Note: the PDK is modified. The flow below ran on ASAP7 with modified .lib files, in which the cells' delays, pin capacitances and power were randomly rescaled. The results are therefore not those of the original ASAP7. The other PDK files (.lef, .gds, wire RC) are unchanged.

File: src/rtl/bus_arbiter.sv
// Two-master bus arbiter: the core owns the bus by default; master 1 is granted
// between core instructions. Define BUS_ARBITER_TURNAROUND_EN for idle turnaround cycles.
module bus_arbiter #(
    parameter int MAX_TENURE = 16,
    parameter int CORE_SLICE = 1
) (
    input  logic        CLK,
    input  logic        RESET,
    input  logic        COMMIT,
    output logic        HOLD,
    input  logic [15:0] CORE_ADDR,
    input  logic [15:0] CORE_DOUT,
    input  logic        CORE_RDN,
    input  logic        CORE_WRN0,
    input  logic        CORE_WRN1,
    input  logic        CORE_DBUS_OEN,
    input  logic        M1_REQ,
    output logic        M1_GNT,
    input  logic [15:0] M1_ADDR,
    input  logic [15:0] M1_DOUT,
    input  logic        M1_RDN,
    input  logic        M1_WRN0,
    input  logic        M1_WRN1,
    input  logic        M1_DBUS_OEN,
    output logic [15:0] ADDR_BUF,
    output logic [15:0] DOUT_BUF,
    output logic        RDN_BUF,
    output logic        WRN0_BUF,
    output logic        WRN1_BUF,
    output logic        DBUS_OEN
);
    typedef enum logic [1:0] {
        S_CORE     = 2'd0,
        S_TURN_IN  = 2'd1,
        S_DMA      = 2'd2,
        S_TURN_OUT = 2'd3
    } state_t;

    localparam logic [4:0] SLICE    = 5'(CORE_SLICE);
    localparam logic [7:0] TEN_LAST = 8'(MAX_TENURE - 1);

    state_t     state;
    logic [3:0] slice_cnt;
    logic [7:0] tenure_cnt;
    logic       grant_ok;
    logic       slice_inc;
    logic       dma_exit;

    // The COMMIT that qualifies also counts, hence the +1.
    assign grant_ok  = M1_REQ && COMMIT && (({1'b0, slice_cnt} + 5'd1) >= SLICE);
    assign slice_inc = COMMIT && ({1'b0, slice_cnt} < SLICE);
    assign dma_exit  = !M1_REQ || (tenure_cnt == TEN_LAST);

    always_ff @(posedge CLK or negedge RESET) begin
        if (!RESET) begin
            state      <= S_CORE;
            HOLD       <= 1'b0;
            M1_GNT     <= 1'b0;
            slice_cnt  <= 4'd0;
            tenure_cnt <= 8'd0;
        end else begin
            case (state)
                S_CORE: begin
                    if (slice_inc)
                        slice_cnt <= slice_cnt + 4'd1;
                    if (grant_ok) begin
`ifdef BUS_ARBITER_TURNAROUND_EN
                        state <= S_TURN_IN;
                        HOLD  <= 1'b1;
`else
                        state      <= S_DMA;
                        HOLD       <= 1'b1;
                        M1_GNT     <= 1'b1;
                        tenure_cnt <= 8'd0;
`endif
                    end
                end
`ifdef BUS_ARBITER_TURNAROUND_EN
                S_TURN_IN: begin
                    if (M1_REQ) begin
                        state      <= S_DMA;
                        M1_GNT     <= 1'b1;
                        tenure_cnt <= 8'd0;
                    end else begin
                        state <= S_CORE;
                        HOLD  <= 1'b0;
                    end
                end
                S_TURN_OUT: begin
                    state     <= S_CORE;
                    HOLD      <= 1'b0;
                    slice_cnt <= 4'd0;
                end
`endif
                S_DMA: begin
                    tenure_cnt <= tenure_cnt + 8'd1;
                    if (dma_exit) begin
                        M1_GNT <= 1'b0;
`ifdef BUS_ARBITER_TURNAROUND_EN
                        state <= S_TURN_OUT;
`else
                        state     <= S_CORE;
                        HOLD      <= 1'b0;
                        slice_cnt <= 4'd0;
`endif
                    end
                end
                default: begin
                    state  <= S_CORE;
                    HOLD   <= 1'b0;
                    M1_GNT <= 1'b0;
                end
            endcase
        end
    end

`ifdef BUS_ARBITER_TURNAROUND_EN
    // Last driven address/data, replayed while the bus is idle between owners.
    logic [15:0] addr_q;
    logic [15:0] dout_q;

    always_ff @(posedge CLK or negedge RESET) begin
        if (!RESET) begin
            addr_q <= 16'd0;
            dout_q <= 16'd0;
        end else begin
            addr_q <= ADDR_BUF;
            dout_q <= DOUT_BUF;
        end
    end
`endif

    always_comb begin
        ADDR_BUF = CORE_ADDR;
        DOUT_BUF = CORE_DOUT;
        RDN_BUF  = CORE_RDN;
        WRN0_BUF = CORE_WRN0;
        WRN1_BUF = CORE_WRN1;
        DBUS_OEN = CORE_DBUS_OEN;
        case (state)
            S_DMA: begin
                ADDR_BUF = M1_ADDR;
                DOUT_BUF = M1_DOUT;
                RDN_BUF  = M1_RDN;
                WRN0_BUF = M1_WRN0;
                WRN1_BUF = M1_WRN1;
                DBUS_OEN = M1_DBUS_OEN;
            end
`ifdef BUS_ARBITER_TURNAROUND_EN
            S_TURN_IN, S_TURN_OUT: begin
                ADDR_BUF = addr_q;
                DOUT_BUF = dout_q;
                RDN_BUF  = 1'b1;
                WRN0_BUF = 1'b1;
                WRN1_BUF = 1'b1;
                DBUS_OEN = 1'b1;
            end
`endif
            default: ;
        endcase
    end
endmodule

File: config.mk
export PLATFORM = asap7
export DESIGN_NAME = bus_arbiter
export DESIGN_NICKNAME = d
export VERILOG_FILES = /design/src/rtl/bus_arbiter.sv
export SDC_FILE = /design/constraint.sdc
export NUM_CORES = 1
export LEC_CHECK = 0
export BUFFER_PORTS_ARGS = -buffer_cell BUFx4_ASAP7_75t_R
export CAP_MARGIN = 0
export CELL_PAD_IN_SITES_DETAIL_PLACEMENT = 1
export CELL_PAD_IN_SITES_GLOBAL_PLACEMENT = 2
export CORE_ASPECT_RATIO = 1.25
export CORE_MARGIN = 2.5
export CORE_UTILIZATION = 22
export CORNER = WC
export DETAILED_ROUTE_END_ITERATION = 10
export PLACE_DENSITY_LB_ADDON = 0.08
export SETUP_SLACK_MARGIN = 15.0
export SYNTH_ARGS = -nofsm -noshare
export SYNTH_HDL_FRONTEND = slang
export SYNTH_SLANG_ARGS = --single-unit
export WC_NLDM_LIB_FILES = /design/modified/asap7sc7p5t_AO_RVT_SS_nldm_211120.lib /design/modified/asap7sc7p5t_INVBUF_RVT_SS_nldm_220122.lib /design/modified/asap7sc7p5t_OA_RVT_SS_nldm_211120.lib /design/modified/asap7sc7p5t_SIMPLE_RVT_SS_nldm_211120.lib /design/modified/asap7sc7p5t_SEQ_RVT_SS_nldm_220123.lib
File: constraint.sdc
# times in ps, capacitances in fF
create_clock -name CLK -period 613 [get_ports CLK]
set_clock_uncertainty 10 [all_clocks]
set_input_delay 61.3 -clock CLK [delete_from_list [all_inputs] [get_ports CLK]]
set_output_delay 61.3 -clock CLK [all_outputs]
set_load 0.5 [all_outputs]
File: asap7_excerpts/config.mk
# Excerpt of asap7/config.mk
# A value set with ?= is a default, which the design's own settings replace.
export DONT_USE_CELLS          = *x1p*_ASAP7* *xp*_ASAP7*
export DONT_USE_CELLS          += SDF* ICG*
export IO_PLACER_H             ?= M4
export IO_PLACER_V             ?= M5
export MIN_ROUTING_LAYER       ?= M2
export MIN_CLK_ROUTING_LAYER   ?= M4
export MAX_ROUTING_LAYER       ?= M7
File: asap7_excerpts/tech.lef
# Excerpt of asap7/lef/asap7_tech_1x_201209.lef
LAYER M1
  TYPE ROUTING ;
  DIRECTION VERTICAL ;
  PITCH 0.036 ;
  WIDTH 0.018 ;
END M1
LAYER M2
  TYPE ROUTING ;
  DIRECTION HORIZONTAL ;
  WIDTH 0.018 ;
  PITCH 0.045 0.036 ;
END M2
LAYER M3
  TYPE ROUTING ;
  DIRECTION VERTICAL ;
  PITCH 0.036 ;
  WIDTH 0.018 ;
END M3
LAYER M4
  TYPE ROUTING ;
  DIRECTION HORIZONTAL ;
  PITCH 0.048 ;
  WIDTH 0.024 ;
END M4
LAYER M5
  TYPE ROUTING ;
  DIRECTION VERTICAL ;
  PITCH 0.048 ;
  WIDTH 0.024 ;
END M5
LAYER M6
  TYPE ROUTING ;
  DIRECTION HORIZONTAL ;
  PITCH 0.064 ;
  WIDTH 0.032 ;
END M6
LAYER M7
  TYPE ROUTING ;
  DIRECTION VERTICAL ;
  PITCH 0.064 ;
  WIDTH 0.032 ;
  TYPE ROUTING ;
  DIRECTION VERTICAL ;
END M7
# Excerpt of asap7/lef/asap7sc7p5t_28_R_1x_220121a.lef
SITE asap7sc7p5t
  CLASS CORE ;
  SIZE 0.054 BY 0.270 ;
END asap7sc7p5t
File: asap7_excerpts/setRC.tcl
# Excerpt of asap7/setRC.tcl
# Resistance in kohm and capacitance in fF, per um of wire. Final timing uses extracted values instead.
set_layer_rc -layer M2 -resistance 4.62311E-02 -capacitance 1.84542E-01
set_layer_rc -layer M3 -resistance 3.63251E-02 -capacitance 1.53955E-01
set_layer_rc -layer M4 -resistance 2.03083E-02 -capacitance 1.89434E-01
set_layer_rc -layer M5 -resistance 1.93005E-02 -capacitance 1.71593E-01
set_layer_rc -layer M6 -resistance 1.18619E-02 -capacitance 1.76146E-01
set_layer_rc -layer M7 -resistance 1.25311E-02 -capacitance 1.47030E-01
set_wire_rc -signal -resistance 3.23151E-02 -capacitance 1.73323E-01
set_wire_rc -clock -resistance 5.13971E-02 -capacitance 1.44549E-01
File: asap7_excerpts/modified/cells.lib
/* Modified .lib (not the original ASAP7 values) */
/* An excerpt, not the whole library; the values are the modified ones that the flow read. Cells:
   for some kinds of gate, the type with the most total area after synthesis of run 1. It also
   covers part of the worst setup path after synthesis of run 1. Some of that path's arcs have their
   delay table, with only the index points near the path's slews and loads. Where several tables fit
   an arc's edges, the slowest sets its delay; tables that set no delay on this path are left out.
   Further tables are examples, with their first few index points only. All files have the units and
   conditions of the first. Other cells, attributes and tables are omitted. */
/* /design/modified/asap7sc7p5t_AO_RVT_SS_nldm_211120.lib (modified) */
library (asap7sc7p5t_AO_RVT_SS_nldm_211120) {
  delay_model : table_lookup;
  capacitive_load_unit (1,ff);
  leakage_power_unit : "1pW";
  time_unit : "1ps";
  voltage_unit : "1V";
  nom_voltage : 0.63;
  lu_table_template (delay_template_7x7_x1) {
    variable_1 : input_net_transition;
    variable_2 : total_output_net_capacitance;
  }
  power_lut_template (power_template_7x7_x1) {
    variable_1 : input_transition_time;
    variable_2 : total_output_net_capacitance;
  }
  cell (AO21x1_ASAP7_75t_R) {
    area : 0.08748;
    leakage_power () {
      value : 909.475;
    }
    pin (Y) {
      direction : output;
      function : "(A1 * A2) + (B)";
      timing () {
        related_pin : "A1";
        timing_sense : positive_unate;
        timing_type : combinational;
        cell_rise (delay_template_7x7_x1) {
          index_1 ("5, 10, 20");
          index_2 ("0.72, 1.44, 2.88");
          values ( \
            "26.9834, 32.7253, 43.3041", \
            "28.3643, 34.1096, 44.6868", \
            "31.035, 36.7428, 47.3235" \
          );
        }
      }
      internal_power () {
        related_pin : "B";
        when : "(!A1 * !A2)";
        rise_power (power_template_7x7_x1) {
          index_1 ("5, 10, 20");
          index_2 ("0.72, 1.44, 2.88");
          values ( \
            "0.0503661, 0.0520184, 0.0532811", \
            "0.0489072, 0.0506234, 0.0520054", \
            "0.0462248, 0.0477432, 0.0494626" \
          );
        }
      }
    }
    pin (A1) {
      direction : input;
      capacitance : 0.421895;
    }
    pin (A2) {
      direction : input;
      capacitance : 0.433167;
    }
    pin (B) {
      direction : input;
      capacitance : 0.433896;
    }
  }
}
/* /design/modified/asap7sc7p5t_INVBUF_RVT_SS_nldm_220122.lib (modified) */
library (asap7sc7p5t_INVBUF_RVT_SS_nldm_211120) {
  lu_table_template (delay_template_7x7_x1) {
    variable_1 : input_net_transition;
    variable_2 : total_output_net_capacitance;
  }
  power_lut_template (power_template_7x7_x1) {
    variable_1 : input_transition_time;
    variable_2 : total_output_net_capacitance;
  }
  cell (BUFx2_ASAP7_75t_R) {
    area : 0.0729;
    leakage_power () {
      value : 1433.28;
    }
    pin (Y) {
      direction : output;
      function : "A";
      internal_power () {
        related_pin : "A";
        rise_power (power_template_7x7_x1) {
          index_1 ("5, 10");
          index_2 ("1.44, 2.88");
          values ( \
            "0.0739444, 0.0773123", \
            "0.0729221, 0.0761773" \
          );
        }
      }
    }
    pin (A) {
      direction : input;
      capacitance : 0.501435;
    }
  }
  cell (BUFx6f_ASAP7_75t_R) {
    area : 0.1458;
    pin (Y) {
      direction : output;
      function : "A";
      timing () {
        related_pin : "A";
        timing_sense : positive_unate;
        timing_type : combinational;
        cell_fall (delay_template_7x7_x1) {
          index_1 ("10, 20, 40");
          index_2 ("2.88, 5.76, 11.52");
          values ( \
            "27.8576, 31.5074, 37.6495", \
            "31.689, 35.4118, 41.6219", \
            "39.2577, 43.0058, 49.1834" \
          );
        }
      }
    }
    pin (A) {
      direction : input;
      capacitance : 1.10805;
    }
  }
  cell (INVx1_ASAP7_75t_R) {
    area : 0.04374;
    leakage_power () {
      value : 608.156;
    }
    pin (Y) {
      direction : output;
      function : "!A";
      timing () {
        related_pin : "A";
        timing_sense : negative_unate;
        timing_type : combinational;
        cell_rise (delay_template_7x7_x1) {
          index_1 ("5, 10");
          index_2 ("0.72, 1.44, 2.88");
          values ( \
            "11.8239, 17.4017, 28.4157", \
            "13.9295, 19.5459, 30.5724" \
          );
        }
      }
    }
    pin (A) {
      direction : input;
      capacitance : 0.428287;
    }
  }
}
/* /design/modified/asap7sc7p5t_OA_RVT_SS_nldm_211120.lib (modified) */
library (asap7sc7p5t_OA_RVT_SS_nldm_211120) {
  lu_table_template (delay_template_7x7_x1) {
    variable_1 : input_net_transition;
    variable_2 : total_output_net_capacitance;
  }
  cell (OA211x2_ASAP7_75t_R) {
    area : 0.11664;
    leakage_power () {
      value : 1324.38;
    }
    pin (Y) {
      direction : output;
      function : "(A1 * B * C) + (A2 * B * C)";
      timing () {
        related_pin : "C";
        timing_sense : positive_unate;
        timing_type : combinational;
        when : "(A1 * A2 * B)";
        cell_fall (delay_template_7x7_x1) {
          index_1 ("10, 20, 40");
          index_2 ("1.44, 2.88, 5.76");
          values ( \
            "52.907, 58.7489, 67.913", \
            "56.0379, 61.8895, 71.0085", \
            "62.9411, 68.7599, 77.921" \
          );
        }
      }
    }
    pin (A1) {
      direction : input;
      capacitance : 0.425367;
    }
    pin (A2) {
      direction : input;
      capacitance : 0.452519;
    }
    pin (B) {
      direction : input;
      capacitance : 0.343045;
    }
    pin (C) {
      direction : input;
      capacitance : 0.352647;
    }
  }
}
/* /design/modified/asap7sc7p5t_SIMPLE_RVT_SS_nldm_211120.lib (modified) */
library (asap7sc7p5t_SIMPLE_RVT_SS_nldm_211120) {
  lu_table_template (delay_template_7x7_x1) {
    variable_1 : input_net_transition;
    variable_2 : total_output_net_capacitance;
  }
  cell (AND2x2_ASAP7_75t_R) {
    area : 0.08748;
    leakage_power () {
      value : 1580.92;
    }
    pin (Y) {
      direction : output;
      function : "(A * B)";
      timing () {
        related_pin : "A";
        timing_sense : positive_unate;
        timing_type : combinational;
        cell_rise (delay_template_7x7_x1) {
          index_1 ("5, 10, 20");
          index_2 ("1.44, 2.88");
          values ( \
            "34.8479, 41.8353", \
            "36.6039, 43.5879", \
            "39.83, 46.7922" \
          );
        }
      }
    }
    pin (A) {
      direction : input;
      capacitance : 0.366947;
    }
    pin (B) {
      direction : input;
      capacitance : 0.402118;
    }
  }
  cell (NAND3x1_ASAP7_75t_R) {
    area : 0.16038;
    leakage_power () {
      value : 964.76;
    }
    pin (Y) {
      direction : output;
      function : "(!A) + (!B) + (!C)";
      timing () {
        related_pin : "A";
        timing_sense : negative_unate;
        timing_type : combinational;
        cell_rise (delay_template_7x7_x1) {
          index_1 ("5, 10, 20");
          index_2 ("0.72, 1.44, 2.88");
          values ( \
            "14.0983, 19.1239, 28.4282", \
            "15.5476, 20.4875, 30.0814", \
            "18.958, 23.7952, 33.3148" \
          );
        }
      }
    }
    pin (A) {
      direction : input;
      capacitance : 1.16914;
    }
    pin (B) {
      direction : input;
      capacitance : 1.13598;
    }
    pin (C) {
      direction : input;
      capacitance : 1.0857;
    }
  }
  cell (NOR2x1_ASAP7_75t_R) {
    area : 0.08748;
    leakage_power () {
      value : 743.892;
    }
    pin (Y) {
      direction : output;
      function : "(!A * !B)";
      timing () {
        related_pin : "A";
        timing_sense : negative_unate;
        timing_type : combinational;
        cell_rise (delay_template_7x7_x1) {
          index_1 ("5, 10");
          index_2 ("0.72, 1.44, 2.88");
          values ( \
            "17.0125, 22.6857, 33.9081", \
            "19.0037, 24.7189, 35.9874" \
          );
        }
      }
    }
    pin (A) {
      direction : input;
      capacitance : 0.921401;
    }
    pin (B) {
      direction : input;
      capacitance : 0.936541;
    }
  }
  cell (OR3x1_ASAP7_75t_R) {
    area : 0.08748;
    leakage_power () {
      value : 1261.83;
    }
    pin (Y) {
      direction : output;
      function : "(A) + (B) + (C)";
    }
    pin (A) {
      direction : input;
      capacitance : 0.488769;
    }
    pin (B) {
      direction : input;
      capacitance : 0.454704;
    }
    pin (C) {
      direction : input;
      capacitance : 0.455167;
    }
  }
  cell (OR4x1_ASAP7_75t_R) {
    area : 0.10206;
    pin (Y) {
      direction : output;
      function : "(A) + (B) + (C) + (D)";
      timing () {
        related_pin : "B";
        timing_sense : positive_unate;
        timing_type : combinational;
        cell_fall (delay_template_7x7_x1) {
          index_1 ("80, 160");
          index_2 ("0.72, 1.44");
          values ( \
            "65.3329, 71.5356", \
            "76.351, 82.7017" \
          );
        }
      }
    }
    pin (A) {
      direction : input;
      capacitance : 0.493049;
    }
    pin (B) {
      direction : input;
      capacitance : 0.453793;
    }
    pin (C) {
      direction : input;
      capacitance : 0.450209;
    }
    pin (D) {
      direction : input;
      capacitance : 0.467202;
    }
  }
  cell (OR5x1_ASAP7_75t_R) {
    area : 0.11664;
    pin (Y) {
      direction : output;
      function : "(A) + (B) + (C) + (D) + (E)";
      timing () {
        related_pin : "D";
        timing_sense : positive_unate;
        timing_type : combinational;
        cell_fall (delay_template_7x7_x1) {
          index_1 ("20, 40, 80");
          index_2 ("0.72, 1.44");
          values ( \
            "69.7165, 76.5183", \
            "72.8766, 79.6729", \
            "78.3206, 85.1226" \
          );
        }
      }
    }
    pin (A) {
      direction : input;
      capacitance : 0.429922;
    }
    pin (B) {
      direction : input;
      capacitance : 0.386918;
    }
    pin (C) {
      direction : input;
      capacitance : 0.385543;
    }
    pin (D) {
      direction : input;
      capacitance : 0.386682;
    }
    pin (E) {
      direction : input;
      capacitance : 0.419786;
    }
  }
  cell (TIEHIx1_ASAP7_75t_R) {
    area : 0.04374;
    leakage_power () {
      value : 0.857675;
    }
    pin (H) {
      direction : output;
      function : "1";
    }
  }
  cell (XNOR2x2_ASAP7_75t_R) {
    area : 0.16038;
    leakage_power () {
      value : 1639.98;
    }
    pin (Y) {
      direction : output;
      function : "(A * B) + (!A * !B)";
      timing () {
        related_pin : "A";
        timing_sense : positive_unate;
        timing_type : combinational;
        when : "B";
        cell_rise (delay_template_7x7_x1) {
          index_1 ("5, 10");
          index_2 ("1.44, 2.88");
          values ( \
            "26.103, 30.9203", \
            "27.1863, 32.0053" \
          );
        }
      }
    }
    pin (A) {
      direction : input;
      capacitance : 0.730775;
    }
    pin (B) {
      direction : input;
      capacitance : 0.695621;
    }
  }
}
/* /design/modified/asap7sc7p5t_SEQ_RVT_SS_nldm_220123.lib (modified) */
library (asap7sc7p5t_SEQ_RVT_SS_nldm_220123) {
  lu_table_template (delay_template_7x7) {
    variable_1 : input_net_transition;
    variable_2 : total_output_net_capacitance;
  }
  power_lut_template (passive_power_template_7x1) {
    variable_1 : input_transition_time;
  }
  cell (DFFASRHQNx1_ASAP7_75t_R) {
    area : 0.37908;
    leakage_power () {
      value : 4284.7;
    }
    pin (QN) {
      direction : output;
      function : "IQN";
      timing () {
        related_pin : "CLK";
        timing_sense : non_unate;
        timing_type : rising_edge;
        cell_fall (delay_template_7x7) {
          index_1 ("5, 10");
          index_2 ("2.88, 5.76, 11.52");
          values ( \
            "126.751, 151.822, 191.674", \
            "129.015, 154.069, 193.965" \
          );
        }
      }
    }
    pin (CLK) {
      direction : input;
      capacitance : 0.451341;
      internal_power () {
        when : "(!D * !RESETN * !SETN * !QN)";
        rise_power (passive_power_template_7x1) {
          index_1 ("5, 10, 20");
          values ( \
            "0.186796, 0.185412, 0.183221" \
          );
        }
      }
    }
    pin (D) {
      direction : input;
      capacitance : 0.548923;
    }
    pin (RESETN) {
      direction : input;
      capacitance : 0.732186;
    }
    pin (SETN) {
      direction : input;
      capacitance : 1.06747;
    }
    ff (IQN,IQNN) {
      clear : "!SETN";
      clocked_on : "CLK";
      next_state : "!D";
      preset : "!RESETN";
    }
  }
}
# results with the modified .lib
Word-level counts from Yosys, hierarchy flattened
Cells that the tools add are included.
{"block": "totals", "romBits": 0, "out_inout_bits": 38, "latchBits": 0, "regBits": 15, "mem_count": 0, "input_bits": 76, "elab_cells": 41, "ram_bits": 0}
{"block": "classes", "n_addsub": 3, "bitwise": 0, "muxes": 17, "n_reduce_logical": 10, "n_eq_ne": 5, "n_mul": 0, "div": 0, "magnitude_cmp": 2, "shifts": 0}
{"op": "$mux 16", "count": 2}
{"op": "$pmux 8 s2", "count": 1}
{"op": "$add 8x1->8 const B", "count": 1}
{"op": "$eq 8x4->1 const B", "count": 1}
{"op": "$mux 4", "count": 2}
{"op": "$mux 8", "count": 1}
{"op": "$pmux 4 s2", "count": 1}
{"op": "$mux 1", "count": 6}
{"op": "$ne 2x2->1 const B", "count": 3}
{"op": "$add 4x1->5 const B", "count": 1}
{"op": "$ge 5x1->1 const B", "count": 1}
{"op": "$add 4x1->4 const B", "count": 1}
{"op": "$lt 4x1->1 const B", "count": 1}
{"op": "$mux 2", "count": 2}
{"op": "$pmux 2 s2", "count": 1}
{"op": "$reduce_and 2->1", "count": 2}
{"op": "$logic_and 1x1->1", "count": 3}
{"op": "$reduce_and 3->1", "count": 1}
{"op": "$eq 2x2->1 const B", "count": 1}
{"op": "$logic_not 2->1", "count": 1}
{"op": "$pmux 1 s2", "count": 1}
{"op": "$reduce_bool 2->1", "count": 1}
{"op": "$logic_not 1->1", "count": 1}
{"op": "$logic_or 1x1->1", "count": 1}

Depth between registers and ports, before layout
Gate-level depths: netlist of run 1.
{"block": "depth", "depth_word": 5, "ltp_mapped": 5, "depth_no_buf": 3}

Worst setup path before layout of run 1
Ideal clock, no wire load.
{"block": "synth_timing", "kind": "reg2reg", "startpoint": "register, netlist name M1_GNT", "endpoint": "register M1_GNT", "slack_ps": 195.8, "arrival_ps": 394.0, "path_buffers": 2, "path_stages_with_launch": 6, "setup_time_ps": 13.2, "t_required_ps": 589.8, "synth_period_minus_slack_ps": 417.2, "cell_sequence": "DFFASRHQNx1 > OR4x1 > BUFx6f > OR5x1 > OA211x2 > BUFx6f"}
{"item": "end signal, assigned", "line_no": "58", "source": "M1_GNT <= 1'b0;"}
{"item": "end signal, assigned", "line_no": "73", "source": "M1_GNT <= 1'b1;"}
{"item": "end signal, assigned", "line_no": "98", "source": "M1_GNT <= 1'b0;"}
{"item": "end, declared", "line_no": "18", "source": "output logic M1_GNT,"}

The excerpt's cells in the synthesized netlist of run 1
{"cell": "AO21x1", "count": 41, "total_area_um2": 3.587}
{"cell": "BUFx2", "count": 49, "total_area_um2": 3.572}
{"cell": "DFFASRHQNx1", "count": 9, "total_area_um2": 3.412}
{"cell": "AND2x2", "count": 37, "total_area_um2": 3.237}
{"cell": "OA211x2", "count": 5, "total_area_um2": 0.583}
{"cell": "NOR2x1", "count": 4, "total_area_um2": 0.350}
{"cell": "OR3x1", "count": 4, "total_area_um2": 0.350}
{"cell": "XNOR2x2", "count": 2, "total_area_um2": 0.321}
{"cell": "BUFx6f", "count": 2, "total_area_um2": 0.292}
{"cell": "INVx1", "count": 6, "total_area_um2": 0.262}
{"cell": "OR4x1", "count": 2, "total_area_um2": 0.204}
{"cell": "NAND3x1", "count": 1, "total_area_um2": 0.160}
{"cell": "OR5x1", "count": 1, "total_area_um2": 0.117}
{"cell": "TIEHIx1", "count": 1, "total_area_um2": 0.044}
{"cell": "other types (4)", "count": 7, "total_area_um2": 0.729}
{"cell": "total", "count": 171, "total_area_um2": 17.219}

Worst setup path after synthesis of run 1, arc by arc
Ideal clock, no wire load.
{"block": "synth_launch", "kind": "reg2reg", "launch_clock_arrival_ps": 0.0}
{"cell": "DFFASRHQNx1", "pins": "CLK -> QN", "edges": "rise -> fall", "in_slew_ps": 0.0, "fanout": 7, "load_cap_fF": 4.06, "arc_delay_ps": 134.7, "t_out_ps": 134.7}
{"cell": "OR4x1", "pins": "B -> Y", "edges": "fall -> fall", "in_slew_ps": 86.7, "fanout": 1, "load_cap_fF": 1.11, "arc_delay_ps": 69.6, "t_out_ps": 204.3}
{"cell": "BUFx6f", "pins": "A -> Y", "edges": "fall -> fall", "in_slew_ps": 26.9, "fanout": 10, "load_cap_fF": 6.66, "arc_delay_ps": 39.0, "t_out_ps": 243.3}
{"cell": "OR5x1", "pins": "D -> Y", "edges": "fall -> fall", "in_slew_ps": 20.6, "fanout": 1, "load_cap_fF": 0.35, "arc_delay_ps": 66.3, "t_out_ps": 309.6}
{"cell": "OA211x2", "pins": "C -> Y", "edges": "fall -> fall", "in_slew_ps": 21.9, "fanout": 1, "load_cap_fF": 1.11, "arc_delay_ps": 55.3, "t_out_ps": 364.9}
{"cell": "BUFx6f", "pins": "A -> Y", "edges": "fall -> fall", "in_slew_ps": 21.2, "fanout": 1, "load_cap_fF": 0.54, "arc_delay_ps": 29.1, "t_out_ps": 394.0}
{"block": "synth_capture", "arrival_ps": 394.0, "t_required_ps": 589.8, "slack_ps": 195.8}

# results with the modified .lib
==> results.sh, run 1 <==
export IMPL_root_buffer="BUFx2"
export IMPL_cts_sinks=9
export IMPL_synth_area_leader_cell="AO21x1"
export IMPL_r2r_end="tenure_cnt[5]$_DFFE_PN0P_"
export IMPL_port_buffers=113
export IMPL_period_share_pct=91.5
export IMPL_gp_congestion=0.513
export IMPL_wl_per_cell_um=2.23
export IMPL_cts_tree="done"
export IMPL_wl_m3_um=243
export IMPL_final_area_um2=27.8
export IMPL_viasPerCell=5.28
export IMPL_worst_pin_slew_ps=231
export IMPL_cp_start_kind="flop"
export IMPL_synth_compound_area_share_pct=26.9
export IMPL_r2r_cells=4
export IMPL_stdcell_count=318
export IMPL_antenna_left=0
export IMPL_wirelength_um=710
export IMPL_final_nets=325
export IMPL_grt_max_degree=43
export IMPL_start_util_pct=23.3
export IMPL_period_minus_slack_ps=561
export IMPL_seq_power_share_pct=26.2
export IMPL_crit_path_end_kind="output pin"
export IMPL_crit_family="flip-flops"
export IMPL_cpPeakStageDelay_ps=160
export IMPL_yosysSeqAreaShare_pct=19.8
export IMPL_min_path_type="input pin to asynchronous set/reset pin"
export IMPL_tns_ps=0
export IMPL_power_mw=0.0453
export IMPL_syn_inst=171
export IMPL_synthSimpleGateAreaFrac_pct=27.2
export IMPL_vias=1678
export IMPL_worst_path_buf_inv=2
export IMPL_drc=0
export IMPL_place_inst=313
export IMPL_antenna_cells=0
export IMPL_yosys_area_share_xor_xnor_pct=1.86
export IMPL_power_leakage_nw=255
export IMPL_crit_type="flop to output pin"
export IMPL_synth_top_cell_area_share_pct=20.8
export IMPL_cts_buffer_depth=2
export IMPL_required_ps=542
export IMPL_crit_path_cell_trace="BUFx2 > AND2x2 > AO21x1 > BUFx4"
export IMPL_r2r_setup_slack_ps=179
export IMPL_ys_flop_type="DFFASRHQNx1"
export IMPL_die_w_um=12.9
export IMPL_internal_power_mw=0.0287
export IMPL_pre_cts_slack_ps=121
export IMPL_pwr_share_comb_pct=58.6
export IMPL_maxSlewViolCount=0
export IMPL_synth_comb_area_leader="simple AND/OR/NAND/NOR gates"
export IMPL_yosysWarningCount=1
export IMPL_postCtsSetupBuffers=0
export IMPL_swShare_pct=36.2
export IMPL_worst_endpoint_arrival_ps=489
export IMPL_ios=114
export IMPL_power_switching_mw=0.0164
export IMPL_outcome="finished clean"
export IMPL_setup_viol=0
export IMPL_area_growth_pct=61.3
export IMPL_fp_row_count=35
export IMPL_m2Wirelength_um=201
export IMPL_rsz0062_at_grt="no"
export IMPL_grt_pass1_vias=1758
export IMPL_clk_latency_ps=63
export IMPL_cp_slowest_cell="DFFASRHQNx1"
export IMPL_rr_startpoint="M1_GNT$_DFFE_PN0P_"
export IMPL_placed_cell_area_um2=27.4
export IMPL_ys_ff_latch=9
export IMPL_grt_pass1_wl_um=1030
export IMPL_maxCapViolCount=0
export IMPL_dp_hpwl_um=637
export IMPL_hold_violations=0
export IMPL_crit_fanout=29
export IMPL_clk_pin_slew_ps=30
export IMPL_p_clk_share_pct=15.2
export IMPL_drt_iter0_drc=19
export IMPL_fp_dieH_um=14.9
export IMPL_dr_pass1_iters=2
export IMPL_async_reset_ff_share_pct=100
export IMPL_overflow=0
export IMPL_clock_fmax_mhz=1780
export IMPL_synthTopCellsByCount="49 x BUFx2, 41 x AO21x1, 37 x AND2x2"
export IMPL_layout_setup_ws_ps=52.2
export IMPL_synthAdderAreaFrac_pct=0
export IMPL_synth_area_leaders="AO21x1 21%, BUFx2 21%, DFFASRHQNx1 20%"
export IMPL_avgSynthCellArea_um2=0.101
export IMPL_vdd_drop_max_mv=0.395
export IMPL_die_area_um2=192
export IMPL_cts_buffers=3
export IMPL_core_um2=74.0
export IMPL_slew_headroom_pct=28.0
export IMPL_routed_wl_m4_um=98
export IMPL_synth_area_um2=17.2
export IMPL_grtUsageTotal_pct=4.36
export IMPL_yosysMostFrequentCell="BUFx2"
export IMPL_drive_gt1_share_pct=66.9
export IMPL_power_density_nw_per_um2=1630
export IMPL_synth_cell_type_count=18
export IMPL_htreeDepth=1
[final cells by class]
type | count | area, µm²
clock inverter | 1 | 0.0437
multi-input combinational | 104 | 9.64
clock buffer | 3 | 0.219
tap | 70 | 2.04
tie | 9 | 0.394
inverter | 6 | 0.277
timing repair buffer | 116 | 11.8
fill | 505 | 46.2
sequential | 9 | 3.41
[metrics by stage]
| step | util (%) | hold slack (ps) |
|---|---|---|
| 5_1_grt | 37.5 | 3.71 |
| 2_1_floorplan | - | 16.8 |
| 6_report | 37.5 | 6.46 |
| 4_1_cts | 37.5 | 3.65 |
| 3_3_place_gp | 37.1 | 54.2 |
| 3_5_place_dp | 37.1 | 53.9 |
[routing by layer]
metal | vias up | GRT usage, % | part of all wire, %
M7 | - | 0 | 0
M6 | 0 | 0 | 0
M5 | 0 | 6.02 | 23
M4 | 85 | 2.69 | 14
M3 | 129 | 6.54 | 34
M2 | 798 | 6.94 | 28
M1 | 666 | - | -
[timing repair]
| action | 4_1_cts | 5_1_grt |
|---|---|---|
| gates resized for setup | 0 | 0 |
| endpoints found under the hold margin | 9 | 0 |
| hold buffers | 1 | 0 |
[power groups by stage]
stage,combinational (mW),clock [mW],sequential [mW]
after floorplan,0.0169,0,0.0117
after global placement,0.0273,0,0.0121
after detailed placement,0.0273,0,0.0121
final,0.0265,0.00691,0.0119
after global routing,0.0288,0.00772,0.0121
after CTS,0.0274,0.00727,0.0119
[kinds of logic after synthesis]
family | count (synthesis)
flip-flops | 9
other | 1
XOR/XNOR | 2
buffers and inverters | 57
AND/OR/NAND/NOR | 52
AO/OA/AOI/OAI | 50
[state kept, by name, summed over array words and instances, names as in the netlist]
register,count
tenure_cnt,8
M1_GNT,1
[worst max path at each step]
| stage | end | cells past startpoint | start | slack, ps |
|---|---|---|---|---|
| after floorplan | M1_GNT$_DFFE_PN0P_ | 5 | M1_GNT$_DFFE_PN0P_ | 196 |
| after global placement | ADDR_BUF[8] | 4 | M1_GNT$_DFFE_PN0P_ | 127 |
| after detailed placement | DOUT_BUF[3] | 4 | M1_GNT$_DFFE_PN0P_ | 121 |
| after CTS | DOUT_BUF[3] | 4 | M1_GNT$_DFFE_PN0P_ | 41 |
| after global routing | ADDR_BUF[6] | 4 | M1_GNT$_DFFE_PN0P_ | 21 |
| final | ADDR_BUF[0] | 4 | M1_GNT$_DFFE_PN0P_ | 52 |
[cell usage in the layout, fill, tap and decap left out]
cell,netlist,layout
AND2x2,37,37
AO21x1,41,41
AOI21x1,1,1
BUFx2,49,6
BUFx4,0,113
DFFASRHQNx1,9,9
INVx1,6,6
INVx2,0,1
NAND2x1,1,1
NAND3x1,1,1
NOR2x1,4,4
OA211x2,5,5
OAI21x1,3,3
OR2x2,2,2
OR3x1,4,4
OR4x1,2,2
OR5x1,1,1
TIEHIx1,1,9
XNOR2x2,2,2
(Power assumes the default switching activity.)
==> run 2: changes to the inputs <==
--- a/config.mk
+++ b/config.mk
@@ -11,7 +11,7 @@
 export CELL_PAD_IN_SITES_GLOBAL_PLACEMENT = 2
 export CORE_ASPECT_RATIO = 1.25
 export CORE_MARGIN = 2.5
-export CORE_UTILIZATION = 22
+export CORE_UTILIZATION = 20
 export CORNER = WC
 export DETAILED_ROUTE_END_ITERATION = 10
 export PLACE_DENSITY_LB_ADDON = 0.08
==> constraint.sdc (replaced) <==
# times in ps, capacitances in fF
create_clock -name CLK -period 579 [get_ports CLK]
set_clock_uncertainty 10 [all_clocks]
set_input_delay 57.9 -clock CLK [delete_from_list [all_inputs] [get_ports CLK]]
set_output_delay 57.9 -clock CLK [all_outputs]
set_load 0.5 [all_outputs]
# results with the modified .lib
==> run 2 against run 1 <==
Hold slack better by 12 ps. Total power up 8.4%. Final area up 1.0%. Combinational power up 7%. Cell count up 1.9%. Largest cell class unchanged.
==> results.sh, run 2 (synthesized netlist as in run 1, its figures left out) <==
export IMPL_period_minus_slack_ps=521
export IMPL_final_nets=327
export IMPL_gp_congestion=0.497
export IMPL_port_buffers=113
export IMPL_routed_wl_m4_um=122
export IMPL_antenna_cells=0
export IMPL_fp_dieH_um=15.4
export IMPL_crit_fanout=30
export IMPL_tns_ps=0
export IMPL_worst_pin_slew_ps=225
export IMPL_area_growth_pct=63.0
export IMPL_overflow=0
export IMPL_hold_slack_ps=18.3
export IMPL_antenna_left=0
export IMPL_regMostFlops="tenure_cnt"
export IMPL_drc=0
export IMPL_cpPeakStageDelay_ps=135
export IMPL_viasPerCell=4.99
export IMPL_maxSlewViolCount=0
export IMPL_placed_cell_area_um2=27.6
export IMPL_vias=1616
export IMPL_postCtsSetupBuffers=0
export IMPL_top_regs="tenure_cnt (8), M1_GNT (1)"
export IMPL_start_util_pct=21.0
export IMPL_maxCapViolCount=0
export IMPL_wl_m3_um=223
export IMPL_crit_path_end_kind="output pin"
export IMPL_final_area_um2=28.1
export IMPL_m2Wirelength_um=236
export IMPL_htreeDepth=1
export IMPL_core_um2=82.0
export IMPL_r2r_end="M1_GNT$_DFFE_PN0P_"
export IMPL_root_buffer="BUFx2"
export IMPL_crit_path_cell_trace="BUFx2 > AND2x2 > AO21x1 > BUFx4"
export IMPL_fill_cells=523
export IMPL_vdd_drop_max_mv=0.454
export IMPL_cts_buffer_depth=2
export IMPL_grt_pass1_wl_um=995
export IMPL_drt_iter0_drc=14
export IMPL_cts_tree="done"
export IMPL_r2r_cells=3
export IMPL_grt_max_degree=43
export IMPL_rr_startpoint="tenure_cnt[0]$_DFFE_PN0P_"
export IMPL_crit_type="flop to output pin"
export IMPL_hold_violations=0
export IMPL_dr_pass1_iters=3
export IMPL_cp_slowest_cell="DFFASRHQNx1"
export IMPL_rsz0062_at_grt="no"
export IMPL_clk_latency_ps=64
export IMPL_cts_buffers=3
export IMPL_period_share_pct=90.0
export IMPL_clock_fmax_mhz=1920
export IMPL_cts_resized=0
export IMPL_ios=114
export IMPL_power_leakage_nw=257
export IMPL_slew_headroom_pct=29.5
export IMPL_fp_row_count=37
export IMPL_cp_start_kind="flop"
export IMPL_wl_per_cell_um=2.23
export IMPL_die_area_um2=204
export IMPL_drive_gt1_share_pct=67.6
export IMPL_most_common_layout_cells="113 x BUFx4, 41 x AO21x1, 37 x AND2x2"
export IMPL_required_ps=511
export IMPL_final_common_cell="BUFx4"
export IMPL_largest_reg_flops=8
export IMPL_grt_pass1_vias=1586
export IMPL_wirelength_um=721
export IMPL_min_path_type="input pin to asynchronous set/reset pin"
export IMPL_clk_pin_slew_ps=34
export IMPL_worst_endpoint_arrival_ps=453
export IMPL_cts_sinks=9
export IMPL_outcome="finished clean"
export IMPL_setup_viol=0
export IMPL_grtUsageTotal_pct=4.01
export IMPL_die_w_um=13.3
export IMPL_power_density_nw_per_um2=1750
export IMPL_dp_hpwl_um=635
export IMPL_r2r_setup_slack_ps=181
==> run 2: stage by stage <==
stage	utilization (%)	instances	worst slack, ps	total power, mW
after global routing	34.2	324	29.6	0.0526
after CTS	34.2	324	51.2	0.0502
after global placement	33.6	317	135	0.0418
after floorplan	-	179	162	0.0303
final	34.2	324	57.7	0.0491
after detailed placement	33.6	317	132	0.0419
==> run 2: critical path: cells and delay by family (launching register included) <==
kind,cells,cell delay [ps]
compound gates,1,38
buf+inv,2,140
flops,1,135
simple gates,1,70
==> run 2: per-layer routing <==
| layer | global-route usage, % | part of all wire [%] | vias to the layer above |
|---|---|---|---|
| M1 | - | - | 670 |
| M7 | 0 | 0 | - |
| M4 | 3.42 | 17 | 73 |
| M5 | 4.19 | 19 | 0 |
| M2 | 7.21 | 33 | 735 |
| M3 | 5.63 | 31 | 138 |
| M6 | 0 | 0 | 0 |
==> run 2: layout make-up <==
cell class / count / area, µm² / share of cell area (%)
Timing Repair Buffer: 118 / 11.9 / 42.4
Multi-Input combinational cell: 104 / 9.64 / 34.3
Sequential cell: 9 / 3.41 / 12.2
Tap cell: 74 / 2.16 / 7.69
Tie cell: 9 / 0.394 / 1.40
Inverter: 6 / 0.277 / 0.987
Clock buffer: 3 / 0.219 / 0.779
Clock inverter: 1 / 0.0729 / 0.260
==> run 2: what timing repair did <==
item	4_1_cts	5_1_grt
setup endpoints to repair	0	0
endpoints found under the hold margin	9	0
hold buffers	3	0
==> run 2: worst max path at each step <==
stage / start / end / slack, ps
after floorplan: M1_GNT$_DFFE_PN0P_ / M1_GNT$_DFFE_PN0P_ / 162
after global placement: M1_GNT$_DFFE_PN0P_ / ADDR_BUF[4] / 135
after detailed placement: M1_GNT$_DFFE_PN0P_ / DBUS_OEN / 132
after CTS: M1_GNT$_DFFE_PN0P_ / DOUT_BUF[12] / 51
after global routing: M1_GNT$_DFFE_PN0P_ / ADDR_BUF[0] / 30
final: M1_GNT$_DFFE_PN0P_ / ADDR_BUF[13] / 58
==> run 2: power by group <==
part | leakage, nW | switching, mW | internal (mW) | total [mW]
sequential | 18.9 | 0.00186 | 0.0105 | 0.0124
clock | 3.06 | 0.00559 | 0.00268 | 0.00828
combinational | 235 | 0.0108 | 0.0174 | 0.0284
==> run 3: changes to the inputs <==
--- a/config.mk
+++ b/config.mk
@@ -14,7 +14,7 @@
 export CORE_UTILIZATION = 20
 export CORNER = WC
 export DETAILED_ROUTE_END_ITERATION = 10
-export PLACE_DENSITY_LB_ADDON = 0.08
+export PLACE_DENSITY_LB_ADDON = 0.12
 export SETUP_SLACK_MARGIN = 15.0
 export SYNTH_ARGS = -nofsm -noshare
 export SYNTH_HDL_FRONTEND = slang
# results with the modified .lib
==> run 3 against run 2 <==
Wire length is 2.6% higher. Final area is 0.42% higher. Die area stayed put. Register-to-register slack hardly changed. Setup slack better by 14 ps. Via count is 2.9% higher.
==> results.sh, run 3 (synthesized netlist as in run 1, its figures left out) <==
export IMPL_grt_pass1_wl_um=1020
export IMPL_worst_pin_slew_ps=129
export IMPL_largest_reg_flops=8
export IMPL_setup_viol=0
export IMPL_grtUsageTotal_pct=4.13
export IMPL_layout_setup_ws_ps=71.8
export IMPL_final_common_cell="BUFx4"
export IMPL_viasPerCell=5.10
export IMPL_pwr_share_comb_pct=58.8
export IMPL_antenna_left=0
export IMPL_ctsHoldBuffers=3
export IMPL_overflow=0
export IMPL_slew_headroom_pct=59.6
export IMPL_fp_row_count=37
export IMPL_swShare_pct=36.6
export IMPL_r2r_cells=3
export IMPL_cts_resized=0
export IMPL_most_common_layout_cells="113 x BUFx4, 41 x AO21x1, 37 x AND2x2"
export IMPL_htreeDepth=1
export IMPL_fill_cells=533
export IMPL_clk_pin_slew_ps=32
export IMPL_internal_power_mw=0.0305
export IMPL_antenna_cells=0
export IMPL_pre_cts_slack_ps=143
export IMPL_cts_tree="done"
export IMPL_crit_path_end_kind="output pin"
export IMPL_hold_violations=0
export IMPL_r2r_setup_slack_ps=182
export IMPL_die_w_um=13.3
export IMPL_power_leakage_nw=258
export IMPL_period_minus_slack_ps=507
export IMPL_required_ps=511
export IMPL_area_growth_pct=63.7
export IMPL_grt_max_degree=31
export IMPL_cts_sinks=9
export IMPL_crit_fanout=30
export IMPL_drc=0
export IMPL_root_buffer="BUFx2"
export IMPL_cp_start_kind="flop"
export IMPL_top_regs="tenure_cnt (8), M1_GNT (1)"
export IMPL_clk_latency_ps=63
export IMPL_postCtsSetupBuffers=0
export IMPL_maxCapViolCount=0
export IMPL_wirelength_um=740
export IMPL_regMostFlops="tenure_cnt"
export IMPL_fp_dieH_um=15.4
export IMPL_cts_buffers=3
export IMPL_power_density_nw_per_um2=1720
export IMPL_core_um2=82.0
export IMPL_outcome="finished clean"
export IMPL_start_util_pct=21.0
export IMPL_final_nets=329
export IMPL_rsz0062_at_grt="no"
export IMPL_cts_buffer_depth=2
export IMPL_period_share_pct=87.6
export IMPL_drt_iter0_drc=20
export IMPL_dr_pass1_iters=2
export IMPL_seq_power_share_pct=25.7
export IMPL_clock_fmax_mhz=1970
export IMPL_drive_gt1_share_pct=67.5
export IMPL_crit_type="flop to output pin"
export IMPL_tns_ps=0
export IMPL_die_area_um2=204
export IMPL_vdd_drop_max_mv=0.480
export IMPL_min_path_type="input pin to asynchronous set/reset pin"
export IMPL_grt_pass1_vias=1655
export IMPL_ios=114
export IMPL_dp_hpwl_um=663
export IMPL_worst_endpoint_arrival_ps=439
export IMPL_vias=1663
export IMPL_maxSlewViolCount=0
export IMPL_power_switching_mw=0.0178
export IMPL_port_buffers=113
export IMPL_gp_congestion=0.510
export IMPL_p_clk_share_pct=15.5
export IMPL_wl_per_cell_um=2.27
[run 3: cell types whose count changed in the layout (fill, tap and decap cells not counted), sizes merged]
cell,change
BUF,+2
[run 3: worst max-delay path, cell delays in order, from the launching register on]
cell         delay (ps)
DFFASRHQNx1         134
BUFx2                90
AND2x2               66
AO21x1               38
BUFx4                45
[run 3: final cells by class]
| cell class | count | area, µm² | share of cell area [%] |
|---|---|---|---|
| clock buffer | 3 | 0.219 | 0.776 |
| clock inverter | 1 | 0.0437 | 0.155 |
| inverter | 6 | 0.277 | 0.983 |
| multi-input combinational | 104 | 9.64 | 34.2 |
| sequential | 9 | 3.41 | 12.1 |
| tap | 74 | 2.16 | 7.66 |
| tie | 9 | 0.394 | 1.40 |
| timing repair buffer | 120 | 12.0 | 42.7 |
[run 3: final timing paths]
path / startpoint / endpoint
worst max-delay path: M1_GNT$_DFFE_PN0P_ / WRN1_BUF
worst min-delay path: RESET / M1_GNT$_DFFE_PN0P_
worst max register to register: tenure_cnt[0]$_DFFE_PN0P_ / M1_GNT$_DFFE_PN0P_
worst min register to register: tenure_cnt[7]$_DFFE_PN0P_ / tenure_cnt[7]$_DFFE_PN0P_
max in group asynchronous: RESET / tenure_cnt[2]$_DFFE_PN0P_
min in group CLK: COMMIT / M1_GNT$_DFFE_PN0P_
[run 3: per-layer routing]
metal	GRT usage, %	part of all wire [%]	vias up	wire length (µm)
M7	0	0	-	0
M6	0	0	0	0
M5	4.71	20	0	150
M4	2.87	14	76	101
M3	6.01	33	127	244
M2	7.41	33	786	244
M1	-	-	674	-
[run 3: power groups by stage]
stage | registers [mW] | clock network [mW] | logic, mW
after floorplan | 0.0124 | 0 | 0.0179
after global placement | 0.0127 | 0 | 0.0291
after detailed placement | 0.0128 | 0 | 0.0292
after CTS | 0.0125 | 0.00779 | 0.0294
after global routing | 0.0127 | 0.00829 | 0.0309
final | 0.0125 | 0.00749 | 0.0285
[run 3: stage by stage]
step / total power, mW / instance area (µm²) / hold slack (ps) / utilization, % / instances
2_1_floorplan: 0.0303 / 17.6 / 13.4 / - / 179
3_3_place_gp: 0.0418 / 27.7 / 51.3 / 33.8 / 319
3_5_place_dp: 0.0419 / 27.7 / 51.4 / 33.8 / 319
4_1_cts: 0.0497 / 28.2 / 22.1 / 34.4 / 326
5_1_grt: 0.0519 / 28.2 / 22.8 / 34.4 / 326
6_report: 0.0485 / 28.2 / 24.0 / 34.4 / 326
